### src/rtl/serial_arith_pkg.sv
// serial_arith_pkg: shared types and sizing helpers for the bit-serial arithmetic blocks
package serial_arith_pkg;
  typedef enum logic {IDLE, RUN} state_t;
  function automatic int cnt_w(input int w);
    return $clog2(w + 1);
  endfunction
endpackage

### src/rtl/full_add.sv
// full_add: one-bit full adder built from two half-adders and an OR
module full_add (
  input  logic a,
  input  logic b,
  input  logic cin,
  output logic s,
  output logic cout
);
  logic hs, hc1, hc2;
  assign hs   = a ^ b;
  assign hc1  = a & b;
  assign s    = hs ^ cin;
  assign hc2  = hs & cin;
  assign cout = hc1 | hc2;
endmodule

### src/rtl/serial_adder.sv
// serial_adder: LSB-first bit-serial unsigned adder with one full-adder cell and a carry flop
module serial_adder
  import serial_arith_pkg::*;
#(
  parameter int WIDTH = 8
) (
  input  logic             clk,
  input  logic             rst_n,
  input  logic             start,
  input  logic [WIDTH-1:0] a,
  input  logic [WIDTH-1:0] b,
  output logic             busy,
  output logic             done,
  output logic [WIDTH-1:0] sum,
  output logic             cout
);
  localparam int CW = cnt_w(WIDTH);
  state_t           state;
  logic [CW-1:0]    cnt;
  logic             carry;
  logic [WIDTH-1:0] a_sr, b_sr, r_sr, r_next;
  logic             s, c, last;
  full_add u_fa (.a(a_sr[0]), .b(b_sr[0]), .cin(carry), .s(s), .cout(c));
  // new sum bit enters from the MSB side so the LSB lands at bit 0 after WIDTH shifts
  always_comb begin
    r_next = (r_sr >> 1) | (WIDTH'(s) << (WIDTH - 1));
    last   = cnt == CW'(WIDTH - 1);
  end
  // FSM, operand/result shifting and registered outputs
  always_ff @(posedge clk or negedge rst_n) begin
    if (!rst_n) begin
      state <= IDLE;
      busy  <= 1'b0;
      done  <= 1'b0;
      sum   <= '0;
      cout  <= 1'b0;
      cnt   <= '0;
      carry <= 1'b0;
      a_sr  <= '0;
      b_sr  <= '0;
      r_sr  <= '0;
    end else begin
      done <= 1'b0;
      if (state == IDLE) begin
        if (start) begin
          a_sr  <= a;
          b_sr  <= b;
          r_sr  <= '0;
          cnt   <= '0;
          carry <= 1'b0;
          busy  <= 1'b1;
          state <= RUN;
        end
      end else begin
        carry <= c;
        r_sr  <= r_next;
        a_sr  <= a_sr >> 1;
        b_sr  <= b_sr >> 1;
        cnt   <= cnt + CW'(1);
        if (last) begin
          sum   <= r_next;
          cout  <= c;
          done  <= 1'b1;
          busy  <= 1'b0;
          state <= IDLE;
        end
      end
    end
  end
endmodule

### config.mk
export PLATFORM = asap7
export DESIGN_NAME = serial_adder
export DESIGN_NICKNAME = d
export VERILOG_FILES = /design/src/rtl/serial_arith_pkg.sv /design/src/rtl/full_add.sv /design/src/rtl/serial_adder.sv
export SDC_FILE = /design/constraint.sdc
export NUM_CORES = 1
export LEC_CHECK = 0
export BUFFER_PORTS_ARGS = -buffer_cell BUFx2_ASAP7_75t_R
export CORE_MARGIN = 0.75
export CORE_UTILIZATION = 61
export CORNER = TC
export CTS_CLUSTER_SIZE = 12
export DETAILED_ROUTE_END_ITERATION = 6
export PLACE_DENSITY_LB_ADDON = 0.1
export SYNTH_ARGS = -nofsm -noshare
export SYNTH_HDL_FRONTEND = slang
export SYNTH_HIERARCHICAL = 1
export SYNTH_MINIMUM_KEEP_SIZE = 0
export SYNTH_SLANG_ARGS = --single-unit
### constraint.sdc
# times in ps, capacitances in fF
create_clock -name clk -period 315 [get_ports clk]
set_input_delay 15.75 -clock clk [delete_from_list [all_inputs] [get_ports clk]]
set_output_delay 15.75 -clock clk [all_outputs]
set_load 1 [all_outputs]
==> results.sh <==
export IMPL_status="finished, violations left"
export IMPL_violations="hold timing"
export IMPL_tightest_slew_ps=181
export IMPL_powerDensity_mw_per_mm2=19300
export IMPL_setup_violations=0
export IMPL_clk_pin_slew_ps=35
export IMPL_p_switching_uw=244
export IMPL_clock_sinks=40
export IMPL_cp_arrival_ps=287
export IMPL_stdcell_area_sq_um=34.4
export IMPL_path_max_fanout=12
export IMPL_timing_hold_ws_ps=-0.673
export IMPL_pwr_share_clk_pct=12.5
export IMPL_regArea_sq_um=15.2
export IMPL_netlist_area_leader_share_pct=54.3
export IMPL_crit_path_end_kind="flop"
export IMPL_intPower_uw=420
export IMPL_r2r_setup_slack_ps=66
export IMPL_syn2layout_area_growth_pct=23.0
export IMPL_timing_final_crit_share_pct=79.1
export IMPL_endpoint="sum[7]$_DFFE_PN0P_"
export IMPL_ys_warn_count=33
export IMPL_slew_headroom_pct=43.6
export IMPL_required_ps=353
export IMPL_avgSynthCellArea_sq_um=0.161
export IMPL_critPathSlowestCell="DFFASRHQNx1"
export IMPL_postRouteAntennaNets=0
export IMPL_ys_ff_latch=40
export IMPL_r2r_start="cnt[0]$_DFFE_PN0P_"
export IMPL_drt_wirelength_per_cell_um=1.58
export IMPL_ys_top_cells_by_count="DFFASRHQNx1, AOI21x1, INVx1, NAND2x1, OA211x2"
export IMPL_grt_pass1_vias=1819
export IMPL_worstSetupPathType="reg2reg"
export IMPL_postCtsSetupBuffers=0
export IMPL_cts_tree="built"
export IMPL_design_die_area_sq_um=68.3
export IMPL_die_h_um=8.27
export IMPL_hold_path_class="in2async"
export IMPL_multi_input_area_sq_um=10.6
export IMPL_cts_made_buffers=5
export IMPL_diodes=0
export IMPL_grt_setup_unrepaired="false"
export IMPL_fmax_mhz=4020
export IMPL_synthArstFlopShare_pct=100
export IMPL_drive_gt1_share_pct=35.0
export IMPL_finalHoldViolCount=2
export IMPL_nets=277
export IMPL_synth_top_area_cell="DFFASRHQNx1"
export IMPL_insertion_delay_ps=54
export IMPL_ys_types=24
export IMPL_drt_vias_per_instance=6.25
export IMPL_core_area_sq_um=43.7
export IMPL_finalClockSkew_ps=4.91
export IMPL_grt_total_usage_pct=9.27
export IMPL_vias=1906
export IMPL_cts_buffer_depth=2
export IMPL_place_hpwl_um=326
export IMPL_reg2reg_to="sum[7]$_DFFE_PN0P_"
export IMPL_yosysSeqAreaShare_pct=54.3
export IMPL_num_rows=24
export IMPL_min_period_ps=249
export IMPL_h_tree_depth=2
export IMPL_crit_path_max_incr_delay_ps=82
export IMPL_p_leak_nw=21.6
export IMPL_final_cells=305
export IMPL_initial_core_util_pct=63.9
export IMPL_cts_root_buf="BUFx2"
export IMPL_ys_flop_type="DFFASRHQNx1"
export IMPL_synth_area_leaders="DFFASRHQNx1, AOI21x1, OA211x2"
export IMPL_tns_ps=0
export IMPL_drc=0
export IMPL_dpl_cell_area_sq_um=32.4
export IMPL_dp_cells=281
export IMPL_grt_pass1_wl_um=792
export IMPL_dr_pass1_iters=3
export IMPL_post_route_util_pct=78.6
export IMPL_grt_max_degree=41
export IMPL_peakVddDrop_mv=4.43
export IMPL_port_buffer_count=29
export IMPL_ios=30
export IMPL_maxCapViolations=0
export IMPL_netlist_instances=174
export IMPL_yosysMostFrequentCell="DFFASRHQNx1"
export IMPL_drtIter0Drc=51
export IMPL_grt_overflow=0
export IMPL_seq_power_share_pct=44.4
export IMPL_fp_dieW_um=8.27
export IMPL_gp_congestion=0.521
export IMPL_switching_share_pct=36.8
export IMPL_startpoint="cnt[0]$_DFFE_PN0P_"
export IMPL_path_cells="OR4x2, NOR2x2, OA21x2"
export IMPL_reg2reg_depth=3
export IMPL_syn_area_sq_um=27.9
export IMPL_num_fill_cells=221
export IMPL_crit_path_start_kind="flop"
export IMPL_combPwrFrac_pct=43.1
export IMPL_wirelength_um=482
export IMPL_slew_violations=0
[power by group through the flow]
| stage | Sequential [mW] | Combinational [mW] | Clock [mW] |
|---|---|---|---|
| 2_1_floorplan | 0.293 | 0.240 | 0 |
| 3_3_place_gp | 0.298 | 0.276 | 0 |
| 3_5_place_dp | 0.301 | 0.282 | 0 |
| 4_1_cts | 0.295 | 0.286 | 0.0836 |
| 5_1_grt | 0.299 | 0.302 | 0.0885 |
| 6_report | 0.295 | 0.286 | 0.0832 |
[state kept, by name (all words and copies together) (netlist names)]
register	count
a_sr	8
r_sr	7
carry	1
cnt	4
done	1
state	1
sum	8
cout	1
busy	1
b_sr	8
[kinds of logic (layout without fill, tap and decap cells)]
| group | Yosys count | after routing | synth area share (%) |
|---|---|---|---|
| and+or+nand+nor | 35 | 35 | 11.3 |
| xor gates and xnor gates | 2 | 2 | 1.15 |
| AOI/OAI and AO/OA | 60 | 60 | 24.6 |
| buffers and inverters | 35 | 79 | 7.78 |
| DFF | 40 | 40 | 54.3 |
| adders and majority gates | 1 | 1 | 0.731 |
| other | 1 | 40 | 0.157 |
[per-layer routing]
| layer | vias up | GRT usage (%) | wire [um] |
|---|---|---|---|
| M1 | 702 | - | - |
| M5 | 0 | 4.27 | 30 |
| M7 | - | 0 | 0 |
| M4 | 25 | 3.44 | 40 |
| M6 | 0 | 0 | 0 |
| M2 | 1078 | 18.9 | 161 |
| M3 | 101 | 18.9 | 250 |
[stage by stage]
stage          hold slack [ps]  setup WS, ps  power, mW
4_1_cts                 0.0528          68.3      0.665
3_5_place_dp              51.2          74.5      0.582
2_1_floorplan            -5.41           102      0.533
3_3_place_gp              51.0          79.3      0.574
6_report                -0.673          66.0      0.664
5_1_grt                  0.582          60.7      0.690
[worst min-delay path by stage]
stage	endpoint	slack [ps]
final	done$_DFF_PN0_	-0.7
after global routing	a_sr[7]$_DFFE_PN0P_	0.6
after floorplan	a_sr[0]$_DFFE_PN0P_	-5
after CTS	b_sr[1]$_DFFE_PN0P_	0.05
after global placement	a_sr[7]$_DFFE_PN0P_	51
after detailed placement	a_sr[7]$_DFFE_PN0P_	51
[timing repair]
action / in CTS / in global routing
gates resized for setup: 0 / 0
hold buffers: 14 / 3
endpoints found under the hold margin: 53 / 3
[critical path, delay by kind of cell (launching register included)]
kind / cells / cell delay (ps)
simple gates: 2 / 116
compound gates: 1 / 33
flops: 1 / 82
[final cells by class]
cell class                 instances  share of cell area, %
multi-input combinational         98                   30.7
tap                               48                   4.07
clock buffer                       7                   2.08
inverter                          22                   2.97
timing repair buffer              50                   10.9
tie                               40                   5.09
sequential                        40                   44.1
[placed cells by master, fill, tap and decap left out]
cell type,n
OAI22x1,1
BUFx8,2
BUFx3,3
TIEHIx1,40
XNOR2x2,2
OAI21x1,7
OR4x2,1
AOI22x1,1
BUFx2,51
AND3x1,4
OR3x1,10
AO31x2,1
NAND2x1,16
OA211x2,15
INVx1,20
OR2x2,1
OA21x2,10
FAx1,1
AO21x1,5
NOR2x2,1
AOI21x1,20
DFFASRHQNx1,40
NOR2x1,2
BUFx6f,1
INVx3,2
Power figures use the tool's default switching activity.
